**src/rtl/microcode_sequencer_pkg.sv**
```systemverilog
// Shared definitions for the 8-bit CPU control unit: control-word bit map,
// opcode encodings, microstep numbers and the fixed control words.
package cpu_ctrl_pkg;

  localparam int CW_WIDTH = 17;

  // Control-word bit positions.
  localparam int HLT = 0;
  localparam int MI  = 1;
  localparam int RI  = 2;
  localparam int RO  = 3;
  localparam int IO  = 4;
  localparam int II  = 5;
  localparam int AI  = 6;
  localparam int AO  = 7;
  localparam int EO  = 8;
  localparam int SU  = 9;
  localparam int BI  = 10;
  localparam int BO  = 11;
  localparam int OI  = 12;
  localparam int CE  = 13;
  localparam int CO  = 14;
  localparam int J   = 15;
  localparam int FI  = 16;

  typedef logic [CW_WIDTH-1:0] cw_t;

  typedef enum logic [3:0] {
    OP_NOP = 4'h0,
    OP_LDA = 4'h1,
    OP_ADD = 4'h2,
    OP_SUB = 4'h3,
    OP_STA = 4'h4,
    OP_LDI = 4'h5,
    OP_JMP = 4'h6,
    OP_JC  = 4'h7,
    OP_JZ  = 4'h8,
    OP_OUT = 4'hE,
    OP_HLT = 4'hF
  } opcode_e;

  localparam int T0 = 0;
  localparam int T1 = 1;
  localparam int T2 = 2;
  localparam int T3 = 3;
  localparam int T4 = 4;

  function automatic cw_t cw_bit(input int idx);
    return cw_t'(1) << idx;
  endfunction

  localparam cw_t CW_FETCH_ADDR = cw_bit(MI) | cw_bit(CO);
  localparam cw_t CW_FETCH_IR   = cw_bit(RO) | cw_bit(II) | cw_bit(CE);
  localparam cw_t CW_OPER_ADDR  = cw_bit(IO) | cw_bit(MI);
  localparam cw_t CW_LOAD_A     = cw_bit(RO) | cw_bit(AI);
  localparam cw_t CW_LOAD_B     = cw_bit(RO) | cw_bit(BI);
  localparam cw_t CW_SUM        = cw_bit(EO) | cw_bit(AI) | cw_bit(FI);
  localparam cw_t CW_DIFF       = cw_bit(EO) | cw_bit(AI) | cw_bit(SU) | cw_bit(FI);
  localparam cw_t CW_STORE_A    = cw_bit(AO) | cw_bit(RI);
  localparam cw_t CW_LOAD_IMM   = cw_bit(IO) | cw_bit(AI);
  localparam cw_t CW_JUMP       = cw_bit(IO) | cw_bit(J);
  localparam cw_t CW_OUTPUT     = cw_bit(AO) | cw_bit(OI);
  localparam cw_t CW_HALT       = cw_bit(HLT);

endpackage

```
**src/rtl/microcode_sequencer_rom.sv**
```systemverilog
// Combinational microcode table: maps opcode, microstep and latched flags to
// the control word, and flags the final microstep of the instruction.
module microcode_rom
  import cpu_ctrl_pkg::*;
#(
  parameter int MAX_STEPS  = 5,
  parameter int STEP_WIDTH = 3
) (
  input  logic [3:0]            opcode,
  input  logic [STEP_WIDTH-1:0] step,
  input  logic                  flag_c,
  input  logic                  flag_z,
  input  logic                  early_end,
  output cw_t                   cw,
  output logic                  last
);

  localparam logic [STEP_WIDTH-1:0] S0     = STEP_WIDTH'(T0);
  localparam logic [STEP_WIDTH-1:0] S1     = STEP_WIDTH'(T1);
  localparam logic [STEP_WIDTH-1:0] S2     = STEP_WIDTH'(T2);
  localparam logic [STEP_WIDTH-1:0] S3     = STEP_WIDTH'(T3);
  localparam logic [STEP_WIDTH-1:0] S4     = STEP_WIDTH'(T4);
  localparam logic [STEP_WIDTH-1:0] S_LAST = STEP_WIDTH'(MAX_STEPS - 1);

  cw_t                   exec_cw;
  logic [STEP_WIDTH-1:0] op_last;
  logic                  legal;

  always_comb begin
    // NOTE: every output of this block gets a default first, so no path
    // through the case can leave a value held and infer a latch.
    exec_cw = '0;
    op_last = S1;
    case (opcode)
      OP_LDA: begin
        op_last = S3;
        if (step == S2)      exec_cw = CW_OPER_ADDR;
        else if (step == S3) exec_cw = CW_LOAD_A;
      end
      OP_ADD, OP_SUB: begin
        op_last = S4;
        if (step == S2)      exec_cw = CW_OPER_ADDR;
        else if (step == S3) exec_cw = CW_LOAD_B;
        else if (step == S4) exec_cw = (opcode == OP_SUB) ? CW_DIFF : CW_SUM;
      end
      OP_STA: begin
        op_last = S3;
        if (step == S2)      exec_cw = CW_OPER_ADDR;
        else if (step == S3) exec_cw = CW_STORE_A;
      end
      OP_LDI: begin
        op_last = S2;
        if (step == S2) exec_cw = CW_LOAD_IMM;
      end
      OP_JMP: begin
        op_last = S2;
        if (step == S2) exec_cw = CW_JUMP;
      end
      // Conditional jumps still spend T2 when not taken, so timing is fixed.
      OP_JC: begin
        op_last = S2;
        if (step == S2 && flag_c) exec_cw = CW_JUMP;
      end
      OP_JZ: begin
        op_last = S2;
        if (step == S2 && flag_z) exec_cw = CW_JUMP;
      end
      OP_OUT: begin
        op_last = S2;
        if (step == S2) exec_cw = CW_OUTPUT;
      end
      OP_HLT: begin
        op_last = S2;
        if (step == S2) exec_cw = CW_HALT;
      end
      default: ;
    endcase
  end

  assign legal = (step <= S_LAST);

  always_comb begin
    cw = '0;
    if (legal) begin
      if (step == S0)      cw = CW_FETCH_ADDR;
      else if (step == S1) cw = CW_FETCH_IR;
      else                 cw = exec_cw;
    end
  end

  // An out-of-range step counts as last so the counter recovers to T0.
  assign last = !legal || (step == (early_end ? op_last : S_LAST));

endmodule

```
**src/rtl/microcode_sequencer.sv**
```systemverilog
// CPU control unit top: microstep counter, carry/zero flag register and halt
// state around the combinational microcode table.
module microcode_sequencer
  import cpu_ctrl_pkg::*;
#(
  parameter int MAX_STEPS  = 5,
  parameter int STEP_WIDTH = 3,
  parameter int EARLY_END  = 1
) (
  input  logic                  clk,
  input  logic                  rst_n,
  input  logic                  clk_en,
  input  logic [3:0]            ir_opcode,
  input  logic                  alu_carry,
  input  logic                  alu_zero,
  output logic [CW_WIDTH-1:0]   ctrl,
  output logic [STEP_WIDTH-1:0] step,
  output logic                  flag_c,
  output logic                  flag_z,
  output logic                  halted,
  output logic                  instr_done
);

  typedef enum logic {
    ST_RUN,
    ST_HALT
  } run_state_e;

  localparam logic EARLY_END_BIT = (EARLY_END != 0);

  run_state_e state;
  cw_t        rom_cw;
  logic       rom_last;
  logic       advance;

  microcode_rom #(
    .MAX_STEPS  (MAX_STEPS),
    .STEP_WIDTH (STEP_WIDTH)
  ) u_rom (
    .opcode    (ir_opcode),
    .step      (step),
    .flag_c    (flag_c),
    .flag_z    (flag_z),
    .early_end (EARLY_END_BIT),
    .cw        (rom_cw),
    .last      (rom_last)
  );

  assign halted     = (state == ST_HALT);
  assign ctrl       = halted ? CW_HALT : rom_cw;
  assign advance    = clk_en && !halted;
  assign instr_done = advance && rom_last;

  always_ff @(posedge clk or negedge rst_n) begin
    // NOTE: state registers use non-blocking assignments so every register
    // samples the pre-edge values regardless of statement order.
    if (!rst_n) begin
      state  <= ST_RUN;
      step   <= '0;
      flag_c <= 1'b0;
      flag_z <= 1'b0;
    end else if (advance) begin
      // Halting freezes the step at the HLT microstep; only reset leaves.
      if (rom_cw[HLT])   state <= ST_HALT;
      else if (rom_last) step  <= '0;
      else               step  <= step + STEP_WIDTH'(1);
      if (rom_cw[FI]) begin
        flag_c <= alu_carry;
        flag_z <= alu_zero;
      end
    end
  end

endmodule

```
**config.mk**
```make
export PLATFORM = asap7
export DESIGN_NAME = microcode_sequencer
export DESIGN_NICKNAME = d
export VERILOG_FILES = /design/src/rtl/microcode_sequencer_pkg.sv /design/src/rtl/microcode_sequencer_rom.sv /design/src/rtl/microcode_sequencer.sv
export SDC_FILE = /design/constraint.sdc
export NUM_CORES = 1
export LEC_CHECK = 0
export ABC_CLOCK_PERIOD_IN_PS = 200
export BUFFER_PORTS_ARGS = -buffer_cell BUFx2_ASAP7_75t_R
export CORE_MARGIN = 0.5
export CORE_UTILIZATION = 42
export CORNER = BC
export CTS_CLUSTER_DIAMETER = 8
export DETAILED_ROUTE_END_ITERATION = 8
export HOLD_SLACK_MARGIN = 8.0
export PLACE_DENSITY = 0.7
export RECOVER_POWER = 100
export SYNTH_ARGS = -nofsm -noshare
export SYNTH_HDL_FRONTEND = slang
export SYNTH_SLANG_ARGS = --single-unit
```
**constraint.sdc**
```tcl
# times in ps, capacitances in fF
create_clock -name clk -period 200 [get_ports clk]
set_input_delay 30 -clock clk [delete_from_list [all_inputs] [get_ports clk]]
set_output_delay 30 -clock clk [all_outputs]
set_load 10 [all_outputs]
```
[Word-level counts from Yosys, hierarchy flattened]
Cells that the tools add are included.
Word-level totals
  input port bits: 9
  logic and storage cells: 57
  output and inout port bits: 24
  register bits after elaboration: 6
Operators by class
  reductions and logical operators: 14
  bitwise operators: 1
  equal/unequal tests: 15
  muxes and demuxes: 21
  add/sub/neg operators: 1
  magnitude comparators: 1
Operators by type and width (count)
  $mux 17: 9
  $pmux 17 s9: 1
  $mux 16: 3
  $eq 4x3->1 const B: 4
  $mux 7: 2
  $mux 13: 1
  $eq 4x4->1 const B: 3
  $mux 10: 1
  $pmux 3 s3: 1
  $eq 4x2->1 const B: 2
  $mux 8: 1
  $eq 3x2->1 const B: 2
  $reduce_and 2->1: 3
  $reduce_or 6->1: 1
  $eq 4x1->1 const B: 1
  $logic_and 1x1->1: 4
  $reduce_or 2->1: 2
  $add 3x1->3 const B: 1
  $eq 3x1->1 const B: 1
  $eq 3x3->1: 1
  $eq 3x3->1 const B: 1
  $le 3x3->1 const B: 1
  $logic_not 3->1: 1
  $mux 3: 1
  other kinds (4): 5

[Logic depth before layout (Yosys ltp)]
Gate-level depths: netlist (run 1).
  depth after elaboration: 11
  mapped depth: 7
  depth with buffers taken out: 6

[By module]
Synthesis (run 1) repeated with hierarchy kept, for this count alone.
Second synthesis, totals
  cells, all modules: 117
  area, all modules: 12.291 µm²
Modules (own cells, without submodules)
  microcode_sequencer: seq. area each 2.274 µm², area an instance 6.357 µm², times used 1, cells each 52
  microcode_rom: seq. area each 0.000 µm², area an instance 5.934 µm², times used 1, cells each 65

[Worst setup path after synthesis (run 1)]
Ideal clock, no wire load.
  path type: reg-to-output
  start: reg step[0]
  end: out ctrl[7]
  required time: 170.0 ps
  buffers on the path: 1
  slack: -42.0 ps
  arrival time: 212.0 ps
  stages on the path, launching flop included: 7
  path through: DFFASRHQNx1 BUFx6f INVx2 AND3x1 AND2x2 AND4x1 OR2x2
On the way
  cells in the longest elaborated chain, start to end: 9
  elaborated cells on any way between the ends: 17
  those cells by class: 1 x order compare; 4 x eq/ne; 11 x mux; 1 x reduce/logical
Ends and longest elaborated chain
  start, declared: line microcode_sequencer.sv:17  | output logic [STEP_WIDTH-1:0] step,
  start signal, assigned: line microcode_sequencer.sv:66  | else step <= step + STEP_WIDTH'(1);
  $eq 3x3->1: line microcode_sequencer_rom.sv:44  | else if (step == S4) exec_cw = (opcode == OP_SUB) ? CW_DIFF : CW_SUM;
  $mux 17: line microcode_sequencer_rom.sv:44
  $mux 17: line microcode_sequencer_rom.sv:43  | else if (step == S3) exec_cw = CW_LOAD_B;
  $mux 17: line microcode_sequencer_rom.sv:42  | if (step == S2) exec_cw = CW_OPER_ADDR;
  $pmux 17 s9: line microcode_sequencer_rom.sv:34  | case (opcode)
  $mux 17: line microcode_sequencer_rom.sv:86  | else if (step == S1) cw = CW_FETCH_IR;
  $mux 17: line microcode_sequencer_rom.sv:85  | if (step == S0) cw = CW_FETCH_ADDR;
  $mux 17 (*): line microcode_sequencer_rom.sv:84  | if (legal) begin
  $mux 17 (*): line microcode_sequencer.sv:50  | assign ctrl = halted ? CW_HALT : rom_cw;
  end, declared: line microcode_sequencer.sv:16  | output logic [CW_WIDTH-1:0] ctrl,
Every way passes the cells marked *; elsewhere a longest branch is shown, timed or not.

[Worst setup path after layout (run 1)]
  start: reg step[1]
  end: out instr_done
On the way
  cells in the longest elaborated chain, start to end: 4
  elaborated cells on any way between the ends: 5
  those cells by class: 1 x order compare; 1 x eq/ne; 3 x reduce/logical
Ends and longest elaborated chain
  $le 3x3->1: line microcode_sequencer_rom.sv:80  | assign legal = (step <= S_LAST);
  $logic_not 1->1: line microcode_sequencer_rom.sv:92  | assign last = !legal || (step == (early_end ? op_last : S_LAST));
  $logic_or 1x1->1 (*): line microcode_sequencer_rom.sv:92
  $logic_and 1x1->1 (*): line microcode_sequencer.sv:52  | assign instr_done = advance && rom_last;
  end, declared: line microcode_sequencer.sv:21  | output logic instr_done
Marks and branches as above.

==> key figures, run 1 <==
Outcome
  – Violated checks: setup timing
  – Status: finished, violations left

STA
  – Max-slew headroom: 87.3%
  – Final slew viol count: 0
  – PnR worst setup slack: -24.4 ps
  – RSZ-0062 raised after global routing: yes
  – Finish-stage setup viols: 12
  – Worst clock skew: 0.997 ps
  – Fmax: 4460 MHz
  – Final critical-path share of the clock period: 112%
  – Crit path time final: 224 ps
  – Worst Max-Slew Pin Slew: 40.8 ps
  – Final Hold Vio Count: 0

Yosys
  – Distinct cell type count after synthesis: 35
  – Total of warnings raised by yosys: 1
  – Post-Syn Area per Cell: 0.115 um^2
  – Post-synthesis register bit count: 6
  – Synth Cell Area: 11.6 um^2
  – Synth Instances: 101
  – Register area share after synthesis: 19.6%

Finish
  – Leading cell types in the layout, fill and taps excluded: 28 x BUFx3, 23 x BUFx2, 14 x BUFx6f
  – Fin area: 19.3 um^2
  – Most common cell after layout, fill and taps aside: BUFx3
  – Share of cells above drive strength 1: 64.0%
  – Post-Route Utilization: 72.6%
  – Area delta synth->final: 66.3%
  – N_diodes: 0
  – Fillers: 147
  – Nets: 175

Critical path
  – Reg-to-reg endpoint: step[1]
  – Type of origin of the critical path: flop
  – Worst Reg-to-Reg Cells: 7
  – CP endpoint kind: output port
  – CP arrival: 194 ps
  – Required @ worst endpoint: 170 ps
  – Worst reg2reg path startpoint: step[2]
  – Reg2reg setup slack: 0.9 ps
  – CP max FO: 6
  – Kind of critical path: flop to output port

Detailed routing
  – Via density: 5.83
  – ANT nets after route: 0
  – Vias: 1177
  – TritonRoute pass-1 iters: 2
  – Wire per inst: 1.43 um
  – DRC Markers: 0
  – Post-Route WL: 288 um
  – DRT iter0 DRCs: 26

Clocking
  – CTS tree: built
  – Maximum buffer depth of the clock tree: 2
  – CTS HTree Levels: 1
  – Clock Sinks: 6
  – CTS buffer count: 3
  – Worst skew pair latency: 26 ps
  – Root buf cell: BUFx2
  – Clock transition at path regs: 9 ps

Floorplanning
  – Initial Utilization: 43.6%
  – Die W: 6.26 um
  – Num rows: 19
  – Die height: 6.26 um
  – Die ar.: 39.1 um^2
  – Io pins: 33
  – Core Region: 26.6 um^2

Power
  – Max IR drop VDD: 22.1 mV
  – Power Dens Cells: 43000 nW/um^2
  – Leak Pwr: 14.3 nW
  – Overall power: 831 uW

GRT
  – Vias in the first global route: 1181
  – GR Util All Layers: 9.87%
  – Gr busiest metal: M2
  – M3 Track Usage GR: 21.5%
  – First-pass GRT wire length: 474 um
  – GR Layer Usage M2: 22.0%
  – Pin count of the biggest net entering global routing: 9
  – Remaining Overflow, GRT: 0
  – M4 usage: 2.90%

Hold path
  – Hold crit path type: input pin to asynchronous set/reset pin

Placement
  – DPL Wire Length: 218 um
  – Port buffer count: 31
  – Placed Instance Area: 16.8 um^2
  – Routability cong.: 0.474

Flow run
  – Max-Cap Viols: 0
==> report_power, final <==
part           total [mW]  switching [mW]  internal (mW)
clock network      0.0360          0.0161         0.0199
logic               0.708           0.386          0.321
registers          0.0867          0.0152         0.0715
total               0.831           0.418          0.413
==> metal layers <==
layer  share of wire, %  routed length, um  up-vias
M7                    0                  0        -
M5                  2.4                  7        0
M6                    0                  0        0
M4                  8.0                 23       18
M1                    -                  -      473
M2                   36                103      615
M3                   53                153       71
==> timing repair <==
item,CTS,global route
pin swaps,14,7
resized for setup,44,8
hold buffers,1,0
setup buffers,6,2
setup endpoints to repair,14,16
endpoints found under the hold margin,6,0
==> critical path, stage by stage (launching register included) <==
cell and delay [ps]:
DFFASRHQNx1 42, BUFx6f 19, BUFx6f 14, AND3x1 11
AO32x1 21, OA211x2 24, OA21x2 19, BUFx6f 16
==> state kept, by name (all words and copies together) (netlist names) <==
register / cells
flag_c: 1
flag_z: 1
halted: 1
step: 3
==> cell type report <==
cell class,instances,area (um^2),area share [%]
clock buffers,3,0.219,1.13
inverters,11,0.773,4.00
multi-input cells,71,7.92,41.0
flip-flops and latches,6,2.27,11.8
well taps,38,1.11,5.74
tie cells,7,0.306,1.59
repair buffers,66,6.71,34.7
==> metrics by stage <==
step	hold slack, ps	worst slack, ps	cells	setup TNS, ps
detailed placement	34.3	-11.0	190	-20.0
global route	9.84	-28.7	202	-190
CTS	10.4	-22.5	200	-89.3
global placement	33.9	-9.79	190	-18.8
floorplan	13.1	-12.7	106	-14.9
finish	10.6	-24.4	202	-119
==> logic make-up after synthesis <==
logic type	share of synthesized area, %
AOI/OAI and AO/OA	24.6
xor gates and xnor gates	4.15
buffers and inverters	15.1
DFF	19.6
other	0.754
and+or+nand+nor	35.8
==> how the worst max path moves through the flow <==
| stage | from | depth (start not counted) | end | slack [ps] |
|---|---|---|---|---|
| after floorplan | step[1] | 6 | ctrl[7] | -13 |
| after global placement | ir_opcode[0] | 7 | instr_done | -10 |
| after detailed placement | ir_opcode[0] | 7 | instr_done | -11 |
| after CTS | step[1] | 7 | instr_done | -22 |
| after global routing | step[1] | 7 | instr_done | -29 |
| final | step[1] | 7 | instr_done | -24 |
==> cells in the mapped netlist (all sizes together) <==
| library cell | number | area, um^2 |
|---|---|---|
| AOI211 | 2 | 0.350 |
| AND2 | 9 | 0.846 |
| AO32 | 2 | 0.233 |
| OA21 | 3 | 0.306 |
| AO21 | 11 | 0.962 |
| OR2 | 2 | 0.204 |
| OR4 | 4 | 0.408 |
| AND3 | 7 | 0.612 |
| AO221 | 1 | 0.160 |
| AND5 | 1 | 0.117 |
| OR3 | 2 | 0.233 |
| TIEHI | 1 | 0.0437 |
| BUF | 11 | 1.12 |
| XNOR2 | 3 | 0.481 |
| NOR3 | 1 | 0.160 |
| NOR2 | 6 | 0.583 |
| OAI22 | 1 | 0.146 |
| OAI21 | 1 | 0.117 |
| NAND2 | 3 | 0.262 |
| AND4 | 7 | 0.729 |
| OA211 | 5 | 0.583 |
| INV | 11 | 0.627 |
| TIELO | 1 | 0.0437 |
| DFFASRHQN | 6 | 2.27 |
Power figures use the tool's default switching activity.
==> inputs of run 2 (changes only) <==
Settings changed: PLACE_DENSITY 0.7 to 0.73.
==> run 2 against run 1 <==
  * The run still ends with setup timing unresolved
  * Register-to-register slack lost 4 ps
  * Setup slack got worse by 1.0 ps
  * Hold slack got worse by 0.17 ps
  * Clock skew decreased by 0.071 ps
  * Fmax decreased by 0.46%
  * First-iteration DRC count fell by 88%
  * Clock-buffer cell count unchanged
  * Utilization up 0.60 points
  * Critical path depth unchanged
  * Clock power hardly changed
  * Critical endpoint unchanged
  * Largest cell class unchanged
  * Highest routed layer unchanged
==> key figures, run 2 (same netlist as run 1, synthesis figures left out) <==
STA
  – Worst clock skew: 0.926 ps
  – Final Hold Vio Count: 0
  – Finish-stage setup viols: 15
  – Final slew viol count: 0
  – Fmax: 4440 MHz
  – Final setup TNS: -143 ps
  – Max-slew headroom: 87.2%
  – PnR worst setup slack: -25.5 ps
  – Worst Max-Slew Pin Slew: 40.9 ps
  – Crit path time final: 225 ps
  – RSZ-0062 raised after global routing: yes
  – Final critical-path share of the clock period: 113%

Critical path
  – Reg-to-reg endpoint: step[1]
  – CP max FO: 5
  – Worst Reg-to-Reg Cells: 8
  – Required @ worst endpoint: 170 ps
  – Kind of critical path: flop to output port
  – Reg2reg setup slack: -3 ps
  – CP arrival: 195 ps
  – CP endpoint kind: output port
  – Type of origin of the critical path: flop
  – Worst reg2reg path startpoint: step[1]

Power
  – Power Dens Cells: 43700 nW/um^2
  – Seq pwr share: 10.5%
  – Leak Pwr: 14.5 nW
  – Clock share of power: 4.2%
  – Comb pwr share: 85.3%
  – Overall power: 850 uW
  – Net Sw Frac: 49.9%
  – Switch Pwr: 424 uW
  – P_int: 426 uW
  – Max IR drop VDD: 20.5 mV

Finish
  – Max reg flops: 3
  – Non-Filler Instances: 203
  – Largest register by flop count: step
  – Nets: 176
  – Area delta synth->final: 67.7%
  – N_diodes: 0
  – Leading cell types in the layout, fill and taps excluded: 28 x BUFx3, 21 x BUFx2, 19 x BUFx6f
  – Most common cell after layout, fill and taps aside: BUFx3
  – Share of cells above drive strength 1: 64.2%

Clocking
  – Root buf cell: BUFx2
  – Clock Sinks: 6
  – CTS buffer count: 3
  – CTS HTree Levels: 1
  – CTS tree: built
  – Worst skew pair latency: 26 ps
  – Maximum buffer depth of the clock tree: 2
  – Clock transition at path regs: 9 ps

Floorplanning
  – Die height: 6.26 um
  – Core Region: 26.6 um^2
  – Io pins: 33
  – Die ar.: 39.1 um^2
  – Die W: 6.26 um
  – Initial Utilization: 43.6%
  – Num rows: 19

Detailed routing
  – Via density: 5.70
  – Wire per inst: 1.46 um
  – ANT nets after route: 0
  – DRC Markers: 0
  – DRT iter0 DRCs: 3
  – Vias: 1157
  – TritonRoute pass-1 iters: 2
  – Post-Route WL: 296 um

Placement
  – Pre-CTS setup slack: -9.55 ps
  – Routability cong.: 0.474
  – Cells after DPL: 189
  – Port buffer count: 31
  – DPL Wire Length: 234 um

Flow run
  – Max-Cap Viols: 0

GRT
  – First-pass GRT wire length: 485 um
  – Remaining Overflow, GRT: 0
  – Vias in the first global route: 1128
  – Pin count of the biggest net entering global routing: 12
  – GR Util All Layers: 10.4%

Outcome
  – Violated checks: setup timing
  – Status: finished, violations left

Hold path
  – Hold crit path type: input pin to asynchronous set/reset pin
==> run 2: what timing repair did <==
action	in CTS	in global routing
setup buffers	3	8
hold buffers	1	0
gates cloned	1	0
resized for setup	46	4
endpoints found under the setup margin	15	18
endpoints found under the hold margin	6	0
pin swaps	13	7
==> run 2: worst max-delay path, stage by stage (launching register included) <==
cell and delay [ps]:
DFFASRHQNx1 44, BUFx6f 19, INVx8 6, OR4x1 21
OA211x2 27, OAI22x1 14, OA21x2 20, BUFx6f 16
==> run 2: how the worst max path moves through the flow <==
| stage | start | end | depth (start not counted) |
|---|---|---|---|
| 2_1_floorplan | step[1] | ctrl[7] | 6 |
| 5_1_grt | step[1] | instr_done | 7 |
| 4_1_cts | step[1] | instr_done | 7 |
| 3_3_place_gp | ir_opcode[0] | instr_done | 7 |
| 6_report | step[1] | instr_done | 7 |
| 3_5_place_dp | ir_opcode[0] | instr_done | 7 |
==> run 2: cell type report <==
class                   count  area, um^2
well taps                  38        1.11
inverters                  11       0.802
flip-flops and latches      6        2.27
clock buffers               3       0.219
repair buffers             67        6.91
multi-input cells          71        7.84
tie cells                   7       0.306
fillers                   146        7.13
==> run 2: power by group through the flow <==
stage | Combinational, mW | Sequential, mW | Clock, mW
4_1_cts | 0.686 | 0.0959 | 0.0363
2_1_floorplan | 0.471 | 0.0830 | 0
5_1_grt | 0.745 | 0.0901 | 0.0385
6_report | 0.725 | 0.0890 | 0.0358
3_3_place_gp | 0.594 | 0.0943 | 0
3_5_place_dp | 0.600 | 0.0942 | 0
==> run 2: per-layer routing <==
layer	vias to the layer above	global-route usage, %	wire length, um
M1	475	-	-
M2	587	21.2	97
M3	74	23.3	160
M4	21	2.21	25
M5	0	3.46	13
M6	0	0	0
M7	-	0	0
==> run 2: stage by stage <==
step                instance area, um^2  util, %  hold WS, ps
floorplan                          12.1        -         13.1
detailed placement                 16.9     63.5         34.2
finish                             19.5     73.2         10.4
CTS                                18.9     71.1         10.3
global route                       19.5     73.2         9.06
global placement                   16.9     63.5         32.9
